### src/rtl/flash_sample_reader_if.sv
// Flash controller read port (Avalon-MM style, read only) between the sample reader and the flash controller.
// master: the reader, which issues requests; slave: the flash controller.
interface flash_sample_reader_if #(
    parameter int ADDR_W = 23
);
    logic              flash_read;
    logic [ADDR_W-1:0] flash_address;
    logic              flash_waitrequest;
    logic [31:0]       flash_readdata;
    logic              flash_readdatavalid;

    modport master (
        output flash_read,
        output flash_address,
        input  flash_waitrequest,
        input  flash_readdata,
        input  flash_readdatavalid
    );

    modport slave (
        input  flash_read,
        input  flash_address,
        output flash_waitrequest,
        output flash_readdata,
        output flash_readdatavalid
    );
endinterface

### src/rtl/flash_sample_reader.sv
// Fetches one 32-bit flash word per address step and plays it out as two signed 16-bit samples.
// Optional macro READ_TIMEOUT_EN: reissue the read if readdatavalid is missing for TIMEOUT_CYCLES cycles.
module flash_sample_reader #(
    parameter int ADDR_W         = 23,
    parameter int TIMEOUT_CYCLES = 255
) (
    input  logic                  clk,
    input  logic                  rst,
    input  logic                  enable,
    input  logic                  forward,
    input  logic                  sample_tick,
    input  logic [ADDR_W-1:0]     address,
    flash_sample_reader_if.master flash,
    output logic [15:0]           audio_sample,
    output logic                  sample_valid,
    output logic                  advance
);

    // state     | meaning
    // IDLE      | paused, no word held
    // REQ       | flash_read asserted until the controller accepts
    // WAIT_DATA | request accepted, waiting for readdatavalid
    // FIRST     | word held, waiting for the tick that plays the first half
    // SECOND    | waiting for the tick that plays the second half
    // ADVANCE   | one-cycle advance pulse to the address counter
    // SETTLE    | one cycle for the address counter to update
    typedef enum logic [2:0] {
        IDLE,
        REQ,
        WAIT_DATA,
        FIRST,
        SECOND,
        ADVANCE,
        SETTLE
    } state_t;

    state_t            state_q, state_d;
    logic [ADDR_W-1:0] addr_q, addr_d;
    logic [31:0]       word_q, word_d;
    logic              order_q, order_d;
    logic [15:0]       sample_q, sample_d;
    logic              sample_valid_q, sample_valid_d;
    logic              read_q, read_d;
    logic              advance_q, advance_d;

`ifdef READ_TIMEOUT_EN
    localparam int TMO_W = $clog2(TIMEOUT_CYCLES + 1);
    logic [TMO_W-1:0] tmo_q, tmo_d;
`endif

    always_comb begin
        state_d        = state_q;
        addr_d         = addr_q;
        word_d         = word_q;
        order_d        = order_q;
        sample_d       = sample_q;
        sample_valid_d = 1'b0;
`ifdef READ_TIMEOUT_EN
        tmo_d          = tmo_q;
`endif
        case (state_q)
            IDLE: begin
                if (enable) begin
                    state_d = REQ;
                    addr_d  = address;
                end
            end
            REQ: begin
                if (!flash.flash_waitrequest) begin
                    state_d = WAIT_DATA;
`ifdef READ_TIMEOUT_EN
                    tmo_d   = TMO_W'(TIMEOUT_CYCLES - 1);
`endif
                end
            end
            WAIT_DATA: begin
                // half order is frozen here so a later forward change only affects the next word
                if (flash.flash_readdatavalid) begin
                    state_d = FIRST;
                    word_d  = flash.flash_readdata;
                    order_d = forward;
                end
`ifdef READ_TIMEOUT_EN
                else if (tmo_q == '0) begin
                    state_d = REQ;
                end else begin
                    tmo_d = tmo_q - 1'b1;
                end
`endif
            end
            FIRST: begin
                if (enable && sample_tick) begin
                    state_d        = SECOND;
                    sample_d       = order_q ? word_q[15:0] : word_q[31:16];
                    sample_valid_d = 1'b1;
                end
            end
            SECOND: begin
                if (enable && sample_tick) begin
                    state_d        = ADVANCE;
                    sample_d       = order_q ? word_q[31:16] : word_q[15:0];
                    sample_valid_d = 1'b1;
                end
            end
            ADVANCE: state_d = SETTLE;
            SETTLE: begin
                if (enable) begin
                    state_d = REQ;
                    addr_d  = address;
                end else begin
                    state_d = IDLE;
                end
            end
            default: state_d = IDLE;
        endcase
        read_d    = (state_d == REQ);
        advance_d = (state_d == ADVANCE);
    end

    always_ff @(posedge clk) begin
        if (rst) begin
            state_q        <= IDLE;
            addr_q         <= '0;
            word_q         <= '0;
            order_q        <= 1'b0;
            sample_q       <= '0;
            sample_valid_q <= 1'b0;
            read_q         <= 1'b0;
            advance_q      <= 1'b0;
`ifdef READ_TIMEOUT_EN
            tmo_q          <= '0;
`endif
        end else begin
            state_q        <= state_d;
            addr_q         <= addr_d;
            word_q         <= word_d;
            order_q        <= order_d;
            sample_q       <= sample_d;
            sample_valid_q <= sample_valid_d;
            read_q         <= read_d;
            advance_q      <= advance_d;
`ifdef READ_TIMEOUT_EN
            tmo_q          <= tmo_d;
`endif
        end
    end

    assign flash.flash_read    = read_q;
    assign flash.flash_address = addr_q;
    assign audio_sample        = sample_q;
    assign sample_valid        = sample_valid_q;
    assign advance             = advance_q;

endmodule

### src/flat_wrapper.sv
// flat-port wrapper written by rule: the top's interface ports become plain ports
module flash_sample_reader_flat 
#(
    parameter int ADDR_W         = 23,
    parameter int TIMEOUT_CYCLES = 255
)
  (clk, rst, enable, forward, sample_tick, address, audio_sample, sample_valid, advance, flash_flash_read, flash_flash_address, flash_flash_waitrequest, flash_flash_readdata, flash_flash_readdatavalid);
  flash_sample_reader_if #(.ADDR_W(ADDR_W)) flash_i ();
  input  logic clk;
  input  logic rst;
  input  logic enable;
  input  logic forward;
  input  logic sample_tick;
  input  logic [ADDR_W-1:0] address;
  output logic [15:0] audio_sample;
  output logic sample_valid;
  output logic advance;
  output wire logic [$bits(flash_i.flash_read)-1:0] flash_flash_read;
  output wire logic [$bits(flash_i.flash_address)-1:0] flash_flash_address;
  input wire logic [$bits(flash_i.flash_waitrequest)-1:0] flash_flash_waitrequest;
  input wire logic [$bits(flash_i.flash_readdata)-1:0] flash_flash_readdata;
  input wire logic [$bits(flash_i.flash_readdatavalid)-1:0] flash_flash_readdatavalid;
  assign flash_flash_read = flash_i.flash_read;
  assign flash_flash_address = flash_i.flash_address;
  assign flash_i.flash_waitrequest = flash_flash_waitrequest;
  assign flash_i.flash_readdata = flash_flash_readdata;
  assign flash_i.flash_readdatavalid = flash_flash_readdatavalid;
  flash_sample_reader #(.ADDR_W(ADDR_W), .TIMEOUT_CYCLES(TIMEOUT_CYCLES)) u_core (.clk(clk), .rst(rst), .enable(enable), .forward(forward), .sample_tick(sample_tick), .address(address), .flash(flash_i), .audio_sample(audio_sample), .sample_valid(sample_valid), .advance(advance));
endmodule
### config.mk
export PLATFORM = ihp-sg13g2
export DESIGN_NAME = flash_sample_reader_flat
export DESIGN_NICKNAME = d
export VERILOG_FILES = /design/src/rtl/flash_sample_reader_if.sv /design/src/rtl/flash_sample_reader.sv /design/src/flat_wrapper.sv
export SDC_FILE = /design/constraint.sdc
export NUM_CORES = 1
export LEC_CHECK = 0
export BUFFER_PORTS_ARGS = -buffer_cell sg13g2_buf_2
export CAP_MARGIN = 30
export CORE_ASPECT_RATIO = 1.5
export CORE_MARGIN = 35
export CORE_UTILIZATION = 40
export CTS_BUF_LIST = sg13g2_buf_16
export DETAILED_ROUTE_END_ITERATION = 8
export PLACE_DENSITY_LB_ADDON = 0.2
export SYNTH_ARGS = -nofsm -noshare
export SYNTH_HDL_FRONTEND = slang
export SYNTH_SLANG_ARGS = --single-unit
### constraint.sdc
create_clock -name clk -period 1.5 [get_ports clk]
set_clock_uncertainty 0.2 [all_clocks]
set_input_delay 0.225 -clock clk [delete_from_list [all_inputs] [get_ports clk]]
set_output_delay 0.225 -clock clk [all_outputs]
set_load 0.01 [all_outputs]
==> flow_metrics.py, run 1 <==
metrics = {
    "outcome": {
        "status": "finished, violations left",
        "violations": "max-fanout violations",
    },
    "finish": {
        "fin_area_um2": 9691,
        "syn_to_final_growth_pct": 52.43,
        "stdcell_count": 627,
        "layout_common_cells": "nand2_1 (117), buf_2 (112), dfrbpq_1 (78), tiehi (78), a21oi_1 (61)",
        "antennaDiodeCount": 0,
        "final_common_cell": "nand2_1",
        "fin_util": 0.6239,
        "drive_gt1_frac": 0.2265,
        "num-fill-cells": 796,
        "fin_nets": 689,
    },
    "route": {
        "drtIter0Drc": 166,
        "ant_nets": 0,
        "wl_per_cell_um": 24.32,
        "finalWirelength_um": 15250,
        "via_per_inst": 4.861,
        "drc": 0,
        "vias": 3048,
        "wl_metal2_um": 8312,
        "dr.pass1.iters": 4,
        "wl_metal3_um": 6756,
        "wl_metal4_um": 178,
    },
    "clock_network": {
        "cts_tree": "done",
        "insertion_delay_ps": 220,
        "clkTransAtPathRegs_ps": 20,
        "cts_sinks": 78,
        "post-cts-setup-buffers": 0,
        "htreeDepth": 4,
        "clockBufferDepth": 2,
        "cts_root_buf": "buf_16",
        "cts_buffers": 17,
    },
    "sta": {
        "max_freq_ghz": 0.7096,
        "tightest_slew_ps": 417.7,
        "period_share": 0.9395,
        "drv_slew": 0,
        "setup_viol": 0,
        "grt_setup_unrepaired": "no",
        "setup_tns_ps": 0,
        "final_hold_viol_count": 0,
        "drv_fanout": 1,
        "max_slew_margin": 0.8334,
        "period_needed_ps": 1409,
    },
    "worst_setup_path": {
        "arrival_ps": 1290,
        "slowest_stage": "dfrbpq_1",
        "critPathKind": "register to register",
        "cpPeakStageDelay_ps": 240,
        "crit_path_end_kind": "register",
        "critical_path_required_ps": 1380,
        "path_max_fanout": 8,
        "startpoint_type": "register",
        "cp_common_cell": "buf_1",
        "cp_cell_sequence": "buf_1, nand2b_1, nand4_1, buf_2, buf_1, nand2_1, a21oi_1",
    },
    "floorplanning": {
        "row_count": 40,
        "core_um2": 15530,
        "io_pins": 104,
        "dieArea_um2": 38810,
        "dieWidth_um": 172.9,
        "taps": 0,
        "initial_core_util": 0.4093,
        "die_h_um": 224.4,
    },
    "yosys": {
        "syn_area_um2": 6358,
        "seq_area_frac_synth": 0.6010,
        "synthCells": 357,
        "synth.top_cell.area_share": 0.6010,
        "ys_ff_latch": 78,
        "avgSynthCellArea_um2": 17.81,
        "synthTopCellsByArea": "dfrbpq_1 (60%), nand2_1 (13%), a21oi_1 (8.7%)",
        "synth_top_area_cell": "dfrbpq_1",
        "synth_cell_types": 24,
        "yosysWarnings": 1,
    },
    "placement": {
        "portBuffers": 103,
        "hpwl_um": 11870,
        "place_area_um2": 8007,
        "dp_cells": 553,
        "gp_congestion": 0.5441,
    },
    "global_routing": {
        "antenna_found_initial": 0,
        "grt_usage": 0.05326,
        "grt_pass1_wl_um": 22910,
        "gr-total-overflow": 0,
        "grt_pass1_vias": 3281,
        "grt_max_degree": 17,
    },
    "power": {
        "clkPwrFrac": 0.408,
        "p_sw_uw": 873.4,
        "combPwrFrac": 0.071,
        "p_per_area_nw_per_um2": 581.5,
        "pwr-share-seq": 0.521,
        "p_leak_nw": 436.4,
        "swShare": 0.1550,
        "p_int_mw": 4.762,
        "peakVddDrop_mv": 5.277,
    },
    "run": {
        "maxCapViolCount": 0,
    },
    "min_path": {
        "hp-class": "primary input to register",
    },
}
==> final cells by class <==
type | count | area [µm²] | share of cell area
multi-input cells | 252 | 2332 | 0.2406
inverters | 2 | 10.89 | 0.001123
clock inverters | 2 | 10.89 | 0.001123
flip-flops and latches | 78 | 3821 | 0.3943
repair buffers | 198 | 2179 | 0.2249
tie cells | 78 | 566.1 | 0.05842
clock buffers | 17 | 771.1 | 0.07957
==> Yosys cell counts (all sizes together) <==
| cell | count |
|---|---|
| nand2 | 117 |
| dfrbpq | 78 |
| a21oi | 61 |
| buf | 24 |
| and2 | 19 |
| mux2 | 17 |
| a21o | 16 |
| nand2b | 5 |
| nor2 | 4 |
| nor2b | 4 |
| inv | 2 |
| nand3 | 2 |
| a221oi | 1 |
| and3 | 1 |
| nand4 | 1 |
| nor3 | 1 |
| nor4 | 1 |
| o21ai | 1 |
| tiehi | 1 |
| xnor2 | 1 |
==> per-layer routing <==
metal	part of all wire	GRT usage
Metal2	0.55	0.1349
Metal3	0.44	0.08362
Metal4	0.012	0
Metal5	0	0
==> sequential cells by signal (all words and copies together) (netlist names) <==
name	flops
u_core.sample_valid	1
u_core.flash.flash_read	1
u_core.order_q	1
u_core.word_q	32
u_core.state_q	3
u_core.audio_sample	16
u_core.flash.flash_address	23
u_core.advance	1
==> critical path: cells and delay by family, from the launching register on <==
kind                   cells  cell delay (ps)
flip-flops                 1              240
AND/OR/NAND/NOR            3              300
buffers and inverters      3              460
AO/OA/AOI/OAI              1               80
==> power groups by stage <==
stage / Sequential, mW / Combinational [mW] / Clock [mW]
floorplan: 2.96 / 0.143 / 0
global placement: 2.95 / 0.304 / 0
detailed placement: 2.96 / 0.309 / 0
CTS: 2.93 / 0.397 / 2.33
global route: 2.94 / 0.442 / 2.41
finish: 2.93 / 0.402 / 2.30
==> per-stage QoR <==
step           hold slack [ps]  power, mW  worst slack, ps
2_1_floorplan            77.29      3.103            61.73
3_3_place_gp             84.77      3.258            117.6
3_5_place_dp             89.94      3.266            82.28
4_1_cts                  2.672      5.664            82.18
5_1_grt                  12.23      5.790            9.883
6_report                 3.463      5.635            90.76
==> worst paths after layout <==
path                                                      from                                           to  slack (ps)  depth (start not counted)
worst max-delay path              u_core.state_q[2]$_SDFF_PP0_  u_core.flash.flash_address[13]$_SDFFE_PP0P_          90                          7
worst min-delay path                  flash_flash_readdata[18]               u_core.word_q[18]$_SDFFE_PP0P_           3                          3
worst max register to register    u_core.state_q[2]$_SDFF_PP0_  u_core.flash.flash_address[13]$_SDFFE_PP0P_          90                          7
worst min register to register  u_core.word_q[15]$_SDFFE_PP0P_               u_core.word_q[15]$_SDFFE_PP0P_          90                          2
==> cells by family after synthesis <==
| logic type | after synthesis | share of synthesized area |
|---|---|---|
| xor+xnor | 1 | 0.002283 |
| compound gates | 79 | 0.1227 |
| other cells | 1 | 0.001142 |
| flops | 78 | 0.6010 |
| mux | 17 | 0.05023 |
| simple gates | 155 | 0.1909 |
| buf+inv | 26 | 0.03168 |
==> repair_timing <==
action / CTS / global route
endpoints found under the hold margin: 54 / 0
setup endpoints to repair: 0 / 4
hold buffers: 55 / 0
resized for setup: 0 / 1
(Power assumes the default switching activity.)
==> run 2, diff against run 1 <==
RECOVER_POWER = 25   (was not set)
==> flow_metrics.py, run 2 (same netlist as run 1, synthesis figures left out) <==
metrics = {
    "outcome": {
        "status": "finished, violations left",
        "violations": "max-fanout violations",
    },
    "floorplanning": {
        "taps": 0,
        "initial_core_util": 0.4093,
        "io_pins": 104,
        "core_um2": 15530,
        "row_count": 40,
        "dieArea_um2": 38810,
        "die_h_um": 224.4,
        "dieWidth_um": 172.9,
    },
    "route": {
        "drc": 0,
        "wl_metal3_um": 6784,
        "dr.pass1.iters": 4,
        "ant_nets": 0,
        "wl_per_cell_um": 24.31,
        "drtIter0Drc": 174,
        "wl_metal2_um": 8320,
        "vias": 3076,
        "wl_metal4_um": 132,
        "finalWirelength_um": 15240,
        "via_per_inst": 4.906,
    },
    "placement": {
        "hpwl_um": 11870,
        "place_area_um2": 8007,
        "place_ws_ps": 82.28,
        "gp_congestion": 0.5441,
        "portBuffers": 103,
    },
    "clock_network": {
        "cts_root_buf": "buf_16",
        "cts_buffers": 17,
        "cts_sinks": 78,
        "clkTransAtPathRegs_ps": 20,
        "clockBufferDepth": 2,
        "insertion_delay_ps": 220,
        "cts_tree": "done",
        "htreeDepth": 4,
    },
    "global_routing": {
        "grt_pass1_wl_um": 22910,
        "gr-total-overflow": 0,
        "antenna_found_initial": 0,
        "grt_max_degree": 17,
        "grt_usage": 0.05326,
        "grt_pass1_vias": 3281,
    },
    "power": {
        "p_leak_nw": 437.0,
        "swShare": 0.1556,
        "clkPwrFrac": 0.409,
        "combPwrFrac": 0.070,
        "p_per_area_nw_per_um2": 584.4,
        "p_sw_uw": 876.4,
        "pwr-share-seq": 0.521,
        "peakVddDrop_mv": 6.089,
        "p_int_mw": 4.755,
    },
    "sta": {
        "setup_tns_ps": 0,
        "tightest_slew_ps": 413.0,
        "max_freq_ghz": 0.7153,
        "grt_setup_unrepaired": "no",
        "fin_ws_ps": 101.9,
        "period_share": 0.9321,
        "whs_ps": 3.131,
        "final_hold_viol_count": 0,
        "max_slew_margin": 0.8353,
        "drv_slew": 0,
        "setup_viol": 0,
        "period_needed_ps": 1398,
        "drv_fanout": 1,
    },
    "worst_setup_path": {
        "path_max_fanout": 8,
        "critical_path_required_ps": 1390,
        "r2r.worst_path.cells": 7,
        "crit_path_end_kind": "register",
        "critPathKind": "primary input to register",
        "arrival_ps": 1290,
        "startpoint_type": "primary input",
    },
    "finish": {
        "fin_util": 0.6204,
        "regMostFlops": "u_core.word_q",
        "final_common_cell": "nand2_1",
        "drive_gt1_frac": 0.1786,
        "largest_reg_flops": 32,
        "fin_nets": 689,
        "antennaDiodeCount": 0,
        "layout_common_cells": "nand2_1 (117), buf_2 (82), dfrbpq_1 (78), tiehi (78), a21oi_1 (61)",
        "fin_area_um2": 9636,
        "syn_to_final_growth_pct": 51.57,
    },
    "min_path": {
        "hp-class": "primary input to register",
        "hold_depth": 3,
    },
    "run": {
        "maxCapViolCount": 0,
    },
}
## run 2: cell types whose count changed in the layout (fill, tap and decap cells not counted)
cell | previous run | this run
buf_1 | 28 | 58
buf_2 | 112 | 82
## run 2: power groups by stage
| stage | clock, mW | sequential (mW) | combinational, mW |
|---|---|---|---|
| 6_report | 2.30 | 2.93 | 0.395 |
| 3_3_place_gp | 0 | 2.95 | 0.304 |
| 3_5_place_dp | 0 | 2.96 | 0.309 |
| 4_1_cts | 2.33 | 2.93 | 0.397 |
| 5_1_grt | 2.41 | 2.94 | 0.436 |
| 2_1_floorplan | 0 | 2.96 | 0.143 |
## run 2: path summary, 6_finish.rpt
check | start | endpoint | slack, ps
setup / recovery | rst | u_core.word_q[11]$_SDFFE_PP0P_ | 100
hold / removal | flash_flash_readdata[18] | u_core.word_q[18]$_SDFFE_PP0P_ | 3
setup reg to reg | u_core.state_q[2]$_SDFF_PP0_ | u_core.flash.flash_address[13]$_SDFFE_PP0P_ | 100
hold reg to reg | u_core.word_q[15]$_SDFFE_PP0P_ | u_core.word_q[15]$_SDFFE_PP0P_ | 90
## run 2: layout make-up
cell class	count	area [µm²]
timing repair buffer	198	2125
sequential	78	3821
fill	802	5895
inverter	2	10.89
clock buffer	17	771.1
tie	78	566.1
clock inverter	2	10.89
multi-input combinational	252	2332
## run 2: stage by stage
stage	total power, mW	std cells
4_1_cts	5.664	627
3_5_place_dp	3.266	553
5_1_grt	5.783	627
3_3_place_gp	3.258	553
2_1_floorplan	3.103	434
6_report	5.632	627
## run 2: what timing repair did
item	4_1_cts	5_1_grt
gates resized for setup	0	1
hold endpoints to repair	54	0
hold buffers	55	0
setup buffers	0	0
setup endpoints to repair	0	4
## run 2: critical path, cell delays in order
cell and delay (ps):
dlygate4sd3_1 340, buf_2 130, buf_1 160, buf_1 170, buf_1 190, a21oi_1 70
## run 2: per-layer routing
layer / vias to the layer above / GRT usage / part of all wire
Metal3: 28 / 0.08362 / 0.45
Metal4: 3 / 0 / 0.0087
Metal2: 1346 / 0.1349 / 0.55
Metal5: - / 0 / 0.00039
Metal1: 1699 / - / -
==> run 3, diff against run 2 <==
--- a/config.mk
+++ b/config.mk
@@ -10,3 +10,3 @@
 export CORE_ASPECT_RATIO = 1.5
-export CORE_MARGIN = 35
+export CORE_MARGIN = 22
 export CORE_UTILIZATION = 40
--- a/constraint.sdc
+++ b/constraint.sdc
@@ -4,2 +4,2 @@
 set_output_delay 0.225 -clock clk [all_outputs]
-set_load 0.01 [all_outputs]
+set_load 0.005 [all_outputs]
==> flow_metrics.py, run 3 (same netlist as run 1, synthesis figures left out) <==
metrics = {
    "outcome": {
        "status": "finished, violations left",
        "violations": "max-fanout violations",
    },
    "floorplanning": {
        "dieArea_um2": 29150,
        "initial_core_util": 0.4093,
        "dieWidth_um": 146.9,
        "die_h_um": 198.4,
        "core_um2": 15530,
        "taps": 0,
        "row_count": 40,
        "io_pins": 104,
    },
    "finish": {
        "layout_common_cells": "nand2_1 (117), buf_2 (82), dfrbpq_1 (78), tiehi (78), a21oi_1 (61)",
        "final_common_cell": "nand2_1",
        "drive_gt1_frac": 0.1768,
        "fin_nets": 690,
        "largest_reg_flops": 32,
        "antennaDiodeCount": 0,
        "regMostFlops": "u_core.word_q",
        "fin_area_um2": 9647,
        "syn_to_final_growth_pct": 51.74,
        "fin_util": 0.6211,
    },
    "route": {
        "vias": 3038,
        "wl_metal2_um": 7337,
        "finalWirelength_um": 13470,
        "drc": 0,
        "drtIter0Drc": 155,
        "via_per_inst": 4.838,
        "dr.pass1.iters": 4,
        "ant_nets": 0,
        "wl_metal4_um": 217,
        "wl_metal3_um": 5910,
        "wl_per_cell_um": 21.44,
    },
    "worst_setup_path": {
        "crit_path_end_kind": "register",
        "arrival_ps": 1280,
        "startpoint_type": "register",
        "path_max_fanout": 8,
        "critical_path_required_ps": 1400,
        "critPathKind": "register to register",
    },
    "clock_network": {
        "cts_sinks": 78,
        "clkTransAtPathRegs_ps": 20,
        "clockBufferDepth": 2,
        "cts_root_buf": "buf_16",
        "insertion_delay_ps": 210,
        "cts_buffers": 17,
        "htreeDepth": 4,
        "cts_tree": "done",
    },
    "global_routing": {
        "grt_usage": 0.06701,
        "antenna_found_initial": 0,
        "gr-total-overflow": 0,
        "grt_pass1_vias": 3369,
        "grt_pass1_wl_um": 21100,
        "grt_max_degree": 17,
    },
    "sta": {
        "drv_fanout": 1,
        "setup_tns_ps": 0,
        "setup_viol": 0,
        "period_needed_ps": 1387,
        "drv_slew": 0,
        "grt_setup_unrepaired": "no",
        "tightest_slew_ps": 345.4,
        "max_slew_margin": 0.8622,
        "final_hold_viol_count": 0,
        "max_freq_ghz": 0.7211,
        "period_share": 0.9245,
        "whs_ps": 8.253,
    },
    "placement": {
        "portBuffers": 103,
        "gp_congestion": 0.5603,
        "place_area_um2": 8020,
        "hpwl_um": 10390,
    },
    "run": {
        "maxCapViolCount": 0,
    },
    "power": {
        "p_per_area_nw_per_um2": 579.6,
        "p_total_mw": 5.591,
        "peakVddDrop_mv": 5.908,
        "p_leak_nw": 434.0,
    },
    "min_path": {
        "hp-class": "primary input to register",
    },
}
==> run 3: cell count changes in the layout (fill, tap and decap cells not counted) <==
cell | previous run | this run
buf_1 | 58 | 59
buf_4 | 1 | 0
nand2b_2 | 1 | 0
nand2b_1 | 4 | 5
buf_8 | 2 | 3
==> run 3: worst paths after layout <==
path                                              start                                          to  slack [ps]  cells past startpoint
max reg2reg                u_core.state_q[1]$_SDFF_PP0_         u_core.audio_sample[2]$_SDFFE_PP0P_         110                      6
max                        u_core.state_q[1]$_SDFF_PP0_         u_core.audio_sample[2]$_SDFFE_PP0P_         110                      6
min                                             forward                 u_core.order_q$_SDFFE_PP0P_           8                      3
min reg2reg  u_core.flash.flash_address[6]$_SDFFE_PP0P_  u_core.flash.flash_address[6]$_SDFFE_PP0P_          90                      2
==> run 3: worst max-delay path, stage by stage, from the launching register on <==
cell and delay, ps:
dfrbpq_1 220, nand2b_1 150, nor2_2 90, xnor2_1 120
buf_2 190, mux2_1 190, a21o_1 120
==> run 3: repair_timing <==
item | 4_1_cts | 5_1_grt
resized for setup | 0 | 1
endpoints found under the setup margin | 0 | 14
setup buffers | 0 | 0
hold endpoints to repair | 55 | 0
hold buffers | 55 | 0
==> run 3: metrics by stage <==
step	cells	setup slack, ps
2_1_floorplan	434	61.73
3_3_place_gp	554	130.8
3_5_place_dp	554	94.62
4_1_cts	628	59.34
5_1_grt	628	3.914
6_report	628	113.2
==> run 3: layer usage <==
layer   share of wire  vias up  GRT usage
Metal5              0        -          0
Metal2           0.54     1305     0.1680
Metal4          0.016        0   0.002407
Metal3           0.44       28     0.1053
Metal1              -     1705          -
==> run 3: cell type report <==
cell class / instances / area [µm²]
Fill cell: 827 / 5884
Inverter: 2 / 10.89
Sequential cell: 78 / 3821
Clock inverter: 2 / 10.89
Multi-Input combinational cell: 252 / 2326
Clock buffer: 17 / 771.1
Timing Repair Buffer: 199 / 2141
Tie cell: 78 / 566.1
==> run 3: power breakdown <==
group          switching (mW)  internal [mW]
Sequential             0.0248           2.91
Clock                   0.649           1.63
Combinational           0.169          0.203
